[config.mk]
export PLATFORM = ihp-sg13g2
export DESIGN_NAME = vid_timing_gen
export DESIGN_NICKNAME = d
export VERILOG_FILES = /design/src/rtl/vid_timing_pkg.sv /design/src/rtl/vid_timing_gen_delay.sv /design/src/rtl/vid_timing_gen.sv
export SDC_FILE = /design/constraint.sdc
export NUM_CORES = 1
export LEC_CHECK = 0
export BUFFER_PORTS_ARGS = -buffer_cell sg13g2_buf_2
export CAP_MARGIN = 20
export CORE_ASPECT_RATIO = 1.75
export CORE_MARGIN = 20
export CORE_UTILIZATION = 53
export CTS_CLUSTER_SIZE = 4
export DETAILED_ROUTE_END_ITERATION = 10
export PLACE_DENSITY = 0.81
export SKIP_LAST_GASP = 1
export SLEW_MARGIN = 20
export SYNTH_ARGS = -nofsm -noshare
export SYNTH_HDL_FRONTEND = slang
export SYNTH_HIERARCHICAL = 1
export SYNTH_SLANG_ARGS = --single-unit
[constraint.sdc]
create_clock -name clk -period 2.2 [get_ports clk]
set_clock_uncertainty 0.15 [all_clocks]
set_input_delay 0 -clock clk [delete_from_list [all_inputs] [get_ports clk]]
set_output_delay 0 -clock clk [all_outputs]
set_load 0.005 [all_outputs]
[src/rtl/vid_timing_pkg.sv]
// Shared types and constants for the parametrised video timing generator:
// FSM state encoding, colour-bar palette and counter sizing.
package vid_timing_pkg;

    typedef enum logic [1:0] {
        IDLE  = 2'd0,
        RUN   = 2'd1,
        DRAIN = 2'd2
    } state_t;

    localparam logic [23:0] COL_WHITE   = 24'hFFFFFF;
    localparam logic [23:0] COL_YELLOW  = 24'hFFFF00;
    localparam logic [23:0] COL_CYAN    = 24'h00FFFF;
    localparam logic [23:0] COL_GREEN   = 24'h00FF00;
    localparam logic [23:0] COL_MAGENTA = 24'hFF00FF;
    localparam logic [23:0] COL_RED     = 24'hFF0000;
    localparam logic [23:0] COL_BLUE    = 24'h0000FF;
    localparam logic [23:0] COL_BLACK   = 24'h000000;

    function automatic logic [23:0] bar_colour(input logic [2:0] bar);
        logic [23:0] c;
        case (bar)
            3'd0:    c = COL_WHITE;
            3'd1:    c = COL_YELLOW;
            3'd2:    c = COL_CYAN;
            3'd3:    c = COL_GREEN;
            3'd4:    c = COL_MAGENTA;
            3'd5:    c = COL_RED;
            3'd6:    c = COL_BLUE;
            default: c = COL_BLACK;
        endcase
        return c;
    endfunction

    // Width of a counter that must reach total-1; never narrower than one bit.
    function automatic int cnt_width(input int total);
        return (total > 2) ? $clog2(total) : 1;
    endfunction

endpackage

[src/rtl/vid_timing_gen_delay.sv]
// vid_delay_line: DEPTH-stage register pipeline with asynchronous reset to
// RST_VAL; DEPTH=0 degenerates to a plain wire.
module vid_delay_line #(
    parameter int              WIDTH   = 1,
    parameter int              DEPTH   = 1,
    parameter logic [WIDTH-1:0] RST_VAL = '0
) (
    input  logic             clk,
    input  logic             rst,
    input  logic [WIDTH-1:0] d,
    output logic [WIDTH-1:0] q
);

    if (DEPTH == 0) begin : g_wire
        logic unused_clk_rst;
        assign unused_clk_rst = clk ^ rst;
        assign q = d;
    end else begin : g_pipe
        logic [WIDTH-1:0] stage [DEPTH];

        always_ff @(posedge clk or posedge rst) begin
            if (rst) begin
                for (int i = 0; i < DEPTH; i++) stage[i] <= RST_VAL;
            end else begin
                stage[0] <= d;
                for (int i = 1; i < DEPTH; i++) stage[i] <= stage[i-1];
            end
        end

        assign q = stage[DEPTH-1];
    end

endmodule

[src/rtl/vid_timing_gen.sv]
// Parametrised video timing generator with early FIFO reads, frame-boundary
// run control and underflow counting. Optional colour bars: TEST_PATTERN_EN.
module vid_timing_gen
    import vid_timing_pkg::*;
#(
    parameter int H_ACTIVE   = 640,
    parameter int H_FP       = 16,
    parameter int H_SYNC     = 96,
    parameter int H_BP       = 48,
    parameter int V_ACTIVE   = 480,
    parameter int V_FP       = 10,
    parameter int V_SYNC     = 2,
    parameter int V_BP       = 33,
    parameter int HS_POL     = 0,
    parameter int VS_POL     = 0,
    parameter int DATA_WIDTH = 32,
    parameter int PIX_WIDTH  = 24,
    parameter int RD_LAT     = 1,
    parameter int UF_CNT_W   = 16
) (
    input  logic                  clk,
    input  logic                  rst,
    input  logic                  en,
    input  logic [DATA_WIDTH-1:0] pix_in,
    input  logic                  pix_empty,
`ifdef TEST_PATTERN_EN
    input  logic                  test_pat,
`endif
    output logic                  pix_req,
    output logic                  hsync,
    output logic                  vsync,
    output logic                  pix_valid,
    output logic [PIX_WIDTH-1:0]  rgb_out,
    output logic                  frame_start,
    output logic                  busy,
    output logic [UF_CNT_W-1:0]   underflow_cnt
);

    localparam int   H_TOTAL = H_ACTIVE + H_FP + H_SYNC + H_BP;
    localparam int   V_TOTAL = V_ACTIVE + V_FP + V_SYNC + V_BP;
    localparam int   H_CW    = cnt_width(H_TOTAL);
    localparam int   V_CW    = cnt_width(V_TOTAL);
    localparam logic HS_ACT  = (HS_POL != 0);
    localparam logic VS_ACT  = (VS_POL != 0);
    localparam logic [4:0] CTL_RST = {1'b0, 1'b0, ~VS_ACT, ~HS_ACT, 1'b0};

    state_t          state;
    logic [H_CW-1:0] h_cnt;
    logic [V_CW-1:0] v_cnt;
    logic            h_last, v_last, running, act, hs_win, vs_win, pat;

    assign h_last  = (int'(h_cnt) == H_TOTAL - 1);
    assign v_last  = (int'(v_cnt) == V_TOTAL - 1);
    assign running = (state != IDLE);
    assign busy    = running;

`ifdef TEST_PATTERN_EN
    assign pat = test_pat;
`else
    assign pat = 1'b0;
`endif

    // Run control only changes the frame cadence at the last position, so a
    // started frame always completes; DRAIN -> RUN leaves the counters alone.
    always_ff @(posedge clk or posedge rst) begin
        if (rst) begin
            state <= IDLE;
            h_cnt <= '0;
            v_cnt <= '0;
        end else begin
            case (state)
                IDLE:    if (en) state <= RUN;
                RUN:     if (!en) state <= (h_last && v_last) ? IDLE : DRAIN;
                DRAIN: begin
                    if (h_last && v_last) state <= en ? RUN : IDLE;
                    else if (en)          state <= RUN;
                end
                default: state <= IDLE;
            endcase

            if (state == IDLE) begin
                h_cnt <= '0;
                v_cnt <= '0;
            end else if (h_last) begin
                h_cnt <= '0;
                v_cnt <= v_last ? '0 : v_cnt + 1'b1;
            end else begin
                h_cnt <= h_cnt + 1'b1;
            end
        end
    end

    assign act    = running && (int'(h_cnt) < H_ACTIVE) && (int'(v_cnt) < V_ACTIVE);
    assign hs_win = (int'(h_cnt) >= H_ACTIVE + H_FP) && (int'(h_cnt) < H_ACTIVE + H_FP + H_SYNC);
    assign vs_win = (int'(v_cnt) >= V_ACTIVE + V_FP) && (int'(v_cnt) < V_ACTIVE + V_FP + V_SYNC);

    // FIFO handshake: pix_req is a one-clock read strobe with no back-pressure;
    // pix_empty is sampled in the same cycle, and data for a non-empty request
    // is presented on pix_in exactly RD_LAT clocks after the strobe.
    logic hs1, vs1, de1, fs1, uf1;

    always_ff @(posedge clk or posedge rst) begin
        if (rst) begin
            pix_req <= 1'b0;
            hs1     <= ~HS_ACT;
            vs1     <= ~VS_ACT;
            de1     <= 1'b0;
            fs1     <= 1'b0;
        end else begin
            pix_req <= act && !pat;
            hs1     <= (running && hs_win) ? HS_ACT : ~HS_ACT;
            vs1     <= (running && vs_win) ? VS_ACT : ~VS_ACT;
            de1     <= act;
            fs1     <= running && (h_cnt == '0) && (v_cnt == '0);
        end
    end

    assign uf1 = pix_req && pix_empty;

    always_ff @(posedge clk or posedge rst) begin
        if (rst)                                underflow_cnt <= '0;
        else if (uf1 && !(&underflow_cnt))      underflow_cnt <= underflow_cnt + 1'b1;
    end

    // RD_LAT stages here plus the output register below give RD_LAT+1 clocks
    // from pix_req, with de/uf arriving alongside the matching pix_in word.
    logic [4:0] ctl_d;
    logic       hs_d, vs_d, de_d, fs_d, uf_d;

    vid_delay_line #(
        .WIDTH   (5),
        .DEPTH   (RD_LAT),
        .RST_VAL (CTL_RST)
    ) u_ctl_dly (
        .clk (clk),
        .rst (rst),
        .d   ({fs1, de1, vs1, hs1, uf1}),
        .q   (ctl_d)
    );

    assign {fs_d, de_d, vs_d, hs_d, uf_d} = ctl_d;

    logic [PIX_WIDTH-1:0] pix_next;
    logic                 unused_pix;
    assign unused_pix = &{1'b0, pix_in};

`ifdef TEST_PATTERN_EN
    logic [H_CW-1:0] h1, h_d;
    logic [2:0]      bar_idx;

    always_ff @(posedge clk or posedge rst) begin
        if (rst) h1 <= '0;
        else     h1 <= h_cnt;
    end

    vid_delay_line #(
        .WIDTH   (H_CW),
        .DEPTH   (RD_LAT),
        .RST_VAL ('0)
    ) u_h_dly (
        .clk (clk),
        .rst (rst),
        .d   (h1),
        .q   (h_d)
    );

    assign bar_idx = 3'((int'(h_d) * 8) / H_ACTIVE);
`endif

    always_comb begin
        pix_next = (de_d && !uf_d) ? pix_in[DATA_WIDTH-1 -: PIX_WIDTH] : '0;
`ifdef TEST_PATTERN_EN
        if (pat) pix_next = de_d ? PIX_WIDTH'(bar_colour(bar_idx)) : '0;
`endif
    end

    always_ff @(posedge clk or posedge rst) begin
        if (rst) begin
            hsync       <= ~HS_ACT;
            vsync       <= ~VS_ACT;
            pix_valid   <= 1'b0;
            frame_start <= 1'b0;
            rgb_out     <= '0;
        end else begin
            hsync       <= hs_d;
            vsync       <= vs_d;
            pix_valid   <= de_d;
            frame_start <= fs_d;
            rgb_out     <= pix_next;
        end
    end

endmodule

==> flow_summary_export.csv, run 1 <==
group,metric,value,unit
outcome,status,"complete, but fails checks",
outcome,violations,"fanout limit",
die,die_area,20700,sq um
clock_network,cts_tree,"done",
worst_hold_path,hold_path.class,"input port to flop",
route,wl_metal2,6.95,mm
final_layout,drive_gt1_frac,0.245,
die,core_area,10200,sq um
synth,ys.flop_type,"dfrbpq_1",
synth,synth_top_area_share,0.659,
route,routed_wl,10.9,mm
synth,synth_nets,311,
setup_path,endpoint_kind,"flop",
sta,slew_headroom,0.898,
grt,grt_pass1_vias,2359,
final_layout,n_fill_cell,444,
clock_network,clk_latency,0.33,ns
flow_run,max_cap_viol_count,0,
final_layout,multi_input_area,1740,sq um
setup_path,required,2.25,ns
route,vias,2366,
sta,period_share,0.665,
synth,netlist_instances,275,
sta,max_freq,684,MHz
final_layout,final_cell_mix,"75 x dfrbpq_1, 73 x buf_2, 33 x and2_1, 29 x nor2_1, 27 x dlygate4sd3_1",
power_and_ir_drop,leakagePower,0.246,uW
synth,ys_types,29,
synth,syn_area_per_cell,20.3,sq um
clock_network,htree_num_levels,4,
synth,yosys_warnings,4,
die,die_w,118,um
sta,period_needed,1.46,ns
grt,grt_pass1_wl,17.0,mm
synth,ys_seq_elements,75,
place,gp_congestion,0.533,
synth,yosys-top-cells-area,"dfrbpq_1 66%, and2_1 5.4%, nor2_1 3.8%",
route,wl_metal3,3.80,mm
clock_network,cts_made_buffers,17,
sta,finalSetupViolations,0,
grt,grt_max_degree,17,
sta,finalMaxSlewViolations,0,
sta,tns,0,ns
route,drc,0,
final_layout,n_antenna_cell,0,
route,drt_iter0_markers,142,
place,hpwlAfterDp,7.39,mm
sta,fanout_violations,1,
grt,antenna_found_initial,0,
power_and_ir_drop,ir_drop,5630,uV
final_layout,syn2layout_area_growth,28.7,%
route,dr.pass1.iters,4,
setup_path,path_max_fanout,6,
grt,grt_overflow_total,0,
sta,rsz0062_at_grt,"false",
die,ios,82,
clock_network,cts-root-buf,"buf_4",
route,wl_per_cell,26.8,um
synth,syn_area,5580,sq um
place,numPortBuffers,73,
clock_network,ctsResizeCount,0,
route,antenna_left,0,
setup_path,path_class,"flop to flop",
sta,whs,0.0466,ns
route,dr_wl_metal4,196,um
setup_path,start_kind,"flop",
synth,synth.largest_area_cell,"dfrbpq_1",
power_and_ir_drop,cellPowerDensity,512,nW/um^2
die,taps,0,
clock_network,cts_buffer_depth,2,
die,rows,35,
sta,finalHoldViolCount,0,
route,vias_per_cell,5.80,
clock_network,cts.sinks,75,
synth,ys_seq_area_frac,0.659,
final_layout,nNetsFinal,441,
final_layout,mostFrequentLayoutCell,"dfrbpq_1",
die,die_height,176,um
final_layout,seqCellArea,3670,sq um
sta,tightest_slew,0.256,ns
die,initial_utilization,0.546,
clock_network,clk_pin_slew_worst_paths,0.04,ns
setup_path,arrival,1.52,ns
grt,gr-usage-all-layers,0.0771,
## timing repair
action                                 in CTS  in global routing
setup buffers                               0                  0
hold buffers                               27                  0
endpoints found under the hold margin      44                  0
## stage by stage
| step | utilization | std cells | setup WS [ns] | power (uW) | instance area [sq um] |
|---|---|---|---|---|---|
| final | 0.702 | 408 | 0.737 | 3680 | 7180 |
| after global routing | 0.702 | 408 | 0.629 | 3830 | 7180 |
| after CTS | 0.702 | 408 | 0.735 | 3670 | 7180 |
| after detailed placement | 0.618 | 359 | 0.758 | 2740 | 6320 |
| after global placement | 0.618 | 359 | 0.800 | 2720 | 6320 |
| after floorplan | - | 275 | 0.621 | 2500 | 5580 |
## metal layers
layer,track usage,share of wire
Metal3,0.0905,0.35
Metal4,0,0.018
Metal5,0,0
Metal2,0.238,0.63
## flip-flops by register name (all words and copies together), names as in the netlist, 2 cells and up
name           flops
u_ctl_dly/q        5
h_cnt             10
v_cnt             10
state              2
underflow_cnt     16
rgb_out           24
## Yosys cell counts, types with 2 or more instances
library cell / instances
inv_2: 5
and4_1: 4
a21oi_1: 12
nand3b_1: 2
buf_1: 5
o21ai_1: 7
or2_1: 3
nor2_1: 29
nor4_1: 4
or4_1: 3
and3_1: 2
and2_1: 33
nand3_1: 10
nand4_1: 6
a22oi_1: 2
dfrbpq_1: 75
nor3_1: 6
xor2_1: 9
xnor2_1: 12
a21o_1: 2
nor4_2: 2
inv_1: 17
nor3_2: 2
nor2b_1: 3
nand2_1: 15
nand2b_1: 2
## final cells by class
type | instances | area share
sequential | 75 | 0.512
multi-input combinational | 173 | 0.242
timing repair buffer | 116 | 0.170
clock buffer | 17 | 0.0546
inverter | 22 | 0.0179
clock inverter | 5 | 0.00379
## kinds of logic after synthesis
kind of cell    count (synthesis)  share of synthesized area
simple gates                  128                      0.215
compound gates                 23                     0.0393
buf+inv                        27                     0.0296
mux                             1                    0.00325
flops                          75                      0.659
xor+xnor                       21                     0.0546
## path summary, 6_finish.rpt
path / slack (ns) / cells after the start / from / endpoint
max: 0.74 / 5 / h_cnt[0] / v_cnt[2]
min: 0.05 / 3 / pix_in[17] / rgb_out[9]
max reg2reg: 0.74 / 5 / h_cnt[0] / v_cnt[2]
min reg2reg: 0.05 / 0 / fs1 / u_ctl_dly/q[4]
max in group asynchronous: 1.10 / 5 / rst / rgb_out[13]
min in group asynchronous: 0.17 / 3 / rst / u_ctl_dly/q[3]
## power breakdown
group / switching, uW / internal [uW] / total (uW)
clock network: 361 / 554 / 915
logic: 237 / 241 / 478
registers: 114 / 2170 / 2290
total: 712 / 2970 / 3680
## worst max-delay path, stage by stage, from the launching register on
cell and delay (ns):
dfrbpq_1 0.23, nand4_1 0.25, or4_1 0.34, nand2_1 0.17, nand2_2 0.10, o21ai_1 0.10
No activity file was read; power rests on OpenSTA's default activity.
==> run 2: changes to the inputs <==
--- a/config.mk
+++ b/config.mk
@@ -9,10 +9,10 @@
 export CAP_MARGIN = 20
 export CORE_ASPECT_RATIO = 1.75
 export CORE_MARGIN = 20
-export CORE_UTILIZATION = 53
+export CORE_UTILIZATION = 48
 export CTS_CLUSTER_SIZE = 4
 export DETAILED_ROUTE_END_ITERATION = 10
-export PLACE_DENSITY = 0.81
+export PLACE_DENSITY = 0.78
 export SKIP_LAST_GASP = 1
 export SLEW_MARGIN = 20
 export SYNTH_ARGS = -nofsm -noshare
==> constraint.sdc (replaced) <==
create_clock -name clk -period 1.2 [get_ports clk]
set_clock_uncertainty 0.15 [all_clocks]
set_input_delay 0 -clock clk [delete_from_list [all_inputs] [get_ports clk]]
set_output_delay 0 -clock clk [all_outputs]
set_load 0.005 [all_outputs]
==> flow_summary_export.csv, run 2 (same netlist as run 1, synthesis figures left out) <==
group,metric,value,unit
setup_path,arrival,1.41,ns
flow_run,max_cap_viol_count,0,
route,wl_per_cell,32.2,um
final_layout,reg_top3,"rgb_out: 24 flops, underflow_cnt: 16 flops",
clock_network,cts_tree,"done",
route,drc,0,
sta,fanout_violations,1,
worst_hold_path,hold_path.class,"flop to flop",
final_layout,fin_util,0.723,
final_layout,n_fill_cell,409,
final_layout,finalInstanceArea,8200,sq um
setup_path,path_delay_family,"simple AND/OR/NAND/NOR gates",
die,rows,37,
route,vias_per_cell,6.21,
setup_path,endpoint_kind,"flop",
place,hpwlAfterDp,8.04,mm
die,ios,82,
grt,grt_pass1_vias,2788,
final_layout,n_antenna_cell,0,
outcome,status,"complete, but fails checks",
sta,rsz0062_at_grt,"true",
setup_path,start_kind,"flop",
setup_path,path_max_fanout,4,
clock_network,cts_buffer_depth,2,
clock_network,clk_pin_slew_worst_paths,0.03,ns
route,dr.pass1.iters,5,
die,initial_utilization,0.492,
final_layout,syn2layout_area_growth,47.1,%
power_and_ir_drop,ir_drop,6960,uV
final_layout,multi_input_area,1800,sq um
route,wl_metal2,8.78,mm
setup_path,cp.buffers_inverters,0,
final_layout,mostFrequentLayoutCell,"buf_2",
setup_path,rr_worst_depth,5,
setup_path,cp_cell_sequence,"and4_1, nand2_2, nor3_2, nand4_1, xnor2_1",
clock_network,clk_latency,0.29,ns
die,die_height,183,um
die,die_w,122,um
place,placed_area,6720,sq um
route,dr_wl_metal4,999,um
sta,period_share,1.19,
setup_path,slowest_stage,"nand4_1",
sta,fin_ws,-0.225,ns
die,die_area,22200,sq um
final_layout,largest-register,"rgb_out",
sta,finalSetupViolations,23,
final_layout,seqCellArea,3680,sq um
setup_path,worst-path-stages,5,
place,numPortBuffers,73,
final_layout,drive_gt1_frac,0.284,
route,routed_wl,15.4,mm
clock_network,cts_made_buffers,17,
setup_path,path_class,"flop to flop",
setup_path,r2r_setup_slack,-0.22,ns
grt,gr-usage-all-layers,0.0910,
sta,slew_headroom,0.880,
grt,grt_overflow_total,0,
final_layout,nNetsFinal,502,
die,taps,0,
final_layout,final_cell_mix,"85 x buf_2, 70 x buf_1, 70 x dfrbpq_1, 33 x and2_1, 27 x dlygate4sd3_1",
setup_path,required,1.19,ns
route,antenna_left,0,
place,gp_congestion,0.453,
place,place_ws,-0.0901,ns
sta,max_freq,702,MHz
setup_path,slowest_delay,0.26,ns
clock_network,cts-root-buf,"buf_8",
clock_network,cts.sinks,75,
power_and_ir_drop,cellPowerDensity,1020,nW/um^2
final_layout,largest_reg_flops,24,
route,wl_metal3,5.64,mm
grt,grt_max_degree,17,
clock_network,htree_num_levels,4,
sta,period_needed,1.42,ns
outcome,violations,"fanout limit, setup timing",
grt,antenna_found_initial,0,
sta,finalHoldViolCount,0,
grt,grt_pass1_wl,21.5,mm
power_and_ir_drop,leakagePower,0.283,uW
worst_hold_path,whs_path_depth,0,
sta,finalMaxSlewViolations,0,
route,vias,2976,
sta,tightest_slew,0.300,ns
die,core_area,11300,sq um
route,drt_iter0_markers,211,
run 2: cell count changes in the layout (fill, tap and decap cells not counted), sizes merged:
| cell | change |
|---|---|
| buf | +71 |
run 2: path summary, 6_finish.rpt:
check / startpoint / to
hold reg to reg: fs1 / u_ctl_dly/q[4]
max in group asynchronous: rst / underflow_cnt[15]
setup / recovery: underflow_cnt[0] / underflow_cnt[10]
min in group asynchronous: rst / u_ctl_dly/q[2]
hold / removal: fs1 / u_ctl_dly/q[4]
setup reg to reg: underflow_cnt[0] / underflow_cnt[10]
run 2: metal layers:
metal,vias up,part of all wire,GRT usage
Metal5,-,0.0021,0
Metal4,6,0.065,0.00251
Metal3,171,0.37,0.115
Metal2,1427,0.57,0.262
Metal1,1372,-,-
run 2: report_power, final:
group          internal, uW  switching (uW)
clock                  2100             918
combinational           540             675
sequential             4000             151
run 2: layout make-up:
class / count / area share
multi-input cells: 173 / 0.220
clock inverters: 5 / 0.00332
flip-flops and latches: 75 / 0.449
inverters: 22 / 0.0159
clock buffers: 27 / 0.100
repair buffers: 177 / 0.212
run 2: what timing repair did:
action | 4_1_cts | 5_1_grt
endpoints found under the setup margin | 18 | 37
cloned | 0 | 0
hold buffers | 27 | 0
pin swaps | 6 | 17
setup buffers | 5 | 6
gates resized for setup | 7 | 16
endpoints found under the hold margin | 52 | 0
run 2: per-stage QoR:
step,instances,hold slack (ns),setup TNS (ns),total power (uW)
final,479,0.0455,-1.16,8380
after global routing,479,0.0486,-3.01,8620
after CTS,473,0.0384,-0.138,8200
after detailed placement,409,0.00161,-0.677,5160
after global placement,409,-0.0000551,-0.330,5110
after floorplan,275,-0.0706,-0.0784,4600
==> run 3: changes to the inputs <==
--- a/config.mk
+++ b/config.mk
@@ -9,10 +9,11 @@
 export CAP_MARGIN = 20
 export CORE_ASPECT_RATIO = 1.75
 export CORE_MARGIN = 20
-export CORE_UTILIZATION = 48
+export CORE_UTILIZATION = 40
+export CTS_CLUSTER_DIAMETER = 50
 export CTS_CLUSTER_SIZE = 4
 export DETAILED_ROUTE_END_ITERATION = 10
-export PLACE_DENSITY = 0.78
+export PLACE_DENSITY = 0.66
 export SKIP_LAST_GASP = 1
 export SLEW_MARGIN = 20
 export SYNTH_ARGS = -nofsm -noshare
==> flow_summary_export.csv, run 3 (same netlist as run 1, synthesis figures left out) <==
group,metric,value,unit
route,dr.pass1.iters,4,
sta,finalSetupViolations,7,
power_and_ir_drop,ir_drop,8590,uV
final_layout,mostFrequentLayoutCell,"buf_2",
grt,grt_pass1_vias,2416,
die,die_area,25400,sq um
die,taps,0,
sta,fin_ws,-0.0469,ns
final_layout,largest_reg_flops,24,
setup_path,endpoint_kind,"flop",
route,dr_wl_metal4,207,um
route,vias_per_cell,5.24,
final_layout,drive_gt1_frac,0.296,
final_layout,n_fill_cell,670,
final_layout,finalInstanceArea,8190,sq um
die,initial_utilization,0.416,
sta,slew_headroom,0.898,
route,drc,0,
place,place_ws,-0.0484,ns
sta,whs,0.0452,ns
setup_path,arrival,1.26,ns
sta,period_share,1.04,
place,gp_congestion,0.471,
route,vias,2498,
power_and_ir_drop,cellPowerDensity,992,nW/um^2
grt,gr-usage-all-layers,0.0593,
final_layout,final_cell_mix,"89 x buf_2, 71 x dfrbpq_1, 66 x buf_1, 33 x and2_1, 27 x dlygate4sd3_1",
outcome,violations,"fanout limit, setup timing",
sta,rsz0062_at_grt,"true",
die,die_w,129,um
clock_network,cts_buffer_depth,2,
sta,tightest_slew,0.257,ns
power_and_ir_drop,leakagePower,0.394,uW
worst_hold_path,hold_path.class,"flop to flop",
clock_network,cts_made_buffers,17,
clock_network,cts_tree,"done",
grt,antenna_found_initial,0,
outcome,status,"complete, but fails checks",
place,numPortBuffers,73,
route,wl_per_cell,22.8,um
die,ios,82,
clock_network,htree_num_levels,4,
grt,grt_max_degree,17,
die,rows,40,
final_layout,n_antenna_cell,0,
route,wl_metal3,3.69,mm
route,drt_iter0_markers,123,
setup_path,cp_cell_sequence,"nand3b_1, buf_2, nor4_2, buf_2, nor2_2, a22oi_1, o21ai_1",
die,die_height,196,um
route,routed_wl,10.9,mm
flow_run,max_cap_viol_count,0,
sta,fanout_violations,1,
place,dpl.cell_count,408,
final_layout,largest-register,"rgb_out",
final_layout,reg_top3,"rgb_out: 24 flops, underflow_cnt: 16 flops",
setup_path,start_kind,"flop",
clock_network,clk_pin_slew_worst_paths,0.03,ns
final_layout,syn2layout_area_growth,46.7,%
final_layout,final_cell_count_no_fill,477,
place,hpwlAfterDp,7.97,mm
clock_network,cts-root-buf,"buf_8",
sta,finalMaxSlewViolations,0,
clock_network,clk_latency,0.29,ns
final_layout,nNetsFinal,500,
sta,finalHoldViolCount,0,
setup_path,path_class,"flop to flop",
setup_path,required,1.21,ns
final_layout,fin_util,0.610,
sta,max_freq,802,MHz
clock_network,cts.sinks,75,
setup_path,path_max_fanout,4,
setup_path,slowest_delay,0.18,ns
grt,grt_pass1_wl,16.3,mm
route,wl_metal2,6.99,mm
sta,period_needed,1.25,ns
setup_path,slowest_stage,"nor4_2",
setup_path,worst_path_most_repeated_cell,"buf_2",
grt,grt_overflow_total,0,
place,placed_area,6710,sq um
die,core_area,13400,sq um
route,antenna_left,0,
run 3: report_power, final:
group	total, uW	switching, uW	internal, uW
combinational	1100	558	538
clock	2910	817	2100
sequential	4120	121	3990
total	8130	1500	6630
run 3: critical path, delay by kind of cell (launching register included):
kind,cells,cell delay [ns]
flops,1,0.17
buf+inv,2,0.24
compound gates,2,0.18
simple gates,3,0.38
run 3: cell type report:
| class | instances | area (sq um) | area share |
|---|---|---|---|
| inverters | 22 | 131 | 0.0160 |
| repair buffers | 175 | 1700 | 0.207 |
| clock buffers | 27 | 822 | 0.100 |
| multi-input cells | 173 | 1830 | 0.223 |
| flip-flops and latches | 75 | 3680 | 0.450 |
| clock inverters | 5 | 27.2 | 0.00332 |
run 3: stage by stage:
stage | TNS [ns] | total power (uW)
after floorplan | -0.0784 | 4600
after global placement | -0.103 | 5110
after detailed placement | -0.315 | 5150
after CTS | -0.0296 | 8160
after global routing | -1.21 | 8420
final | -0.166 | 8130
run 3: final timing paths:
kind,start,to,slack [ns],cells after the start
max,h_cnt[7],v_cnt[9],-0.05,7
min,fs1,u_ctl_dly/q[4],0.05,0
max reg2reg,h_cnt[7],v_cnt[9],-0.05,7
min reg2reg,fs1,u_ctl_dly/q[4],0.05,0
max in group asynchronous,rst,underflow_cnt[1],0.32,5
min in group asynchronous,rst,rgb_out[0],0.18,3
run 3: layer usage:
metal | share of wire | GRT usage | vias to the layer above
Metal1 | - | - | 1368
Metal2 | 0.64 | 0.177 | 1096
Metal3 | 0.34 | 0.0704 | 34
Metal4 | 0.019 | 0 | 0
Metal5 | 0 | 0 | -
run 3: timing repair:
item / in CTS / in global routing
setup buffers: 2 / 9
gates resized for setup: 6 / 16
hold endpoints to repair: 60 / 0
setup endpoints to repair: 14 / 29
pin swaps: 6 / 19
hold buffers: 27 / 0
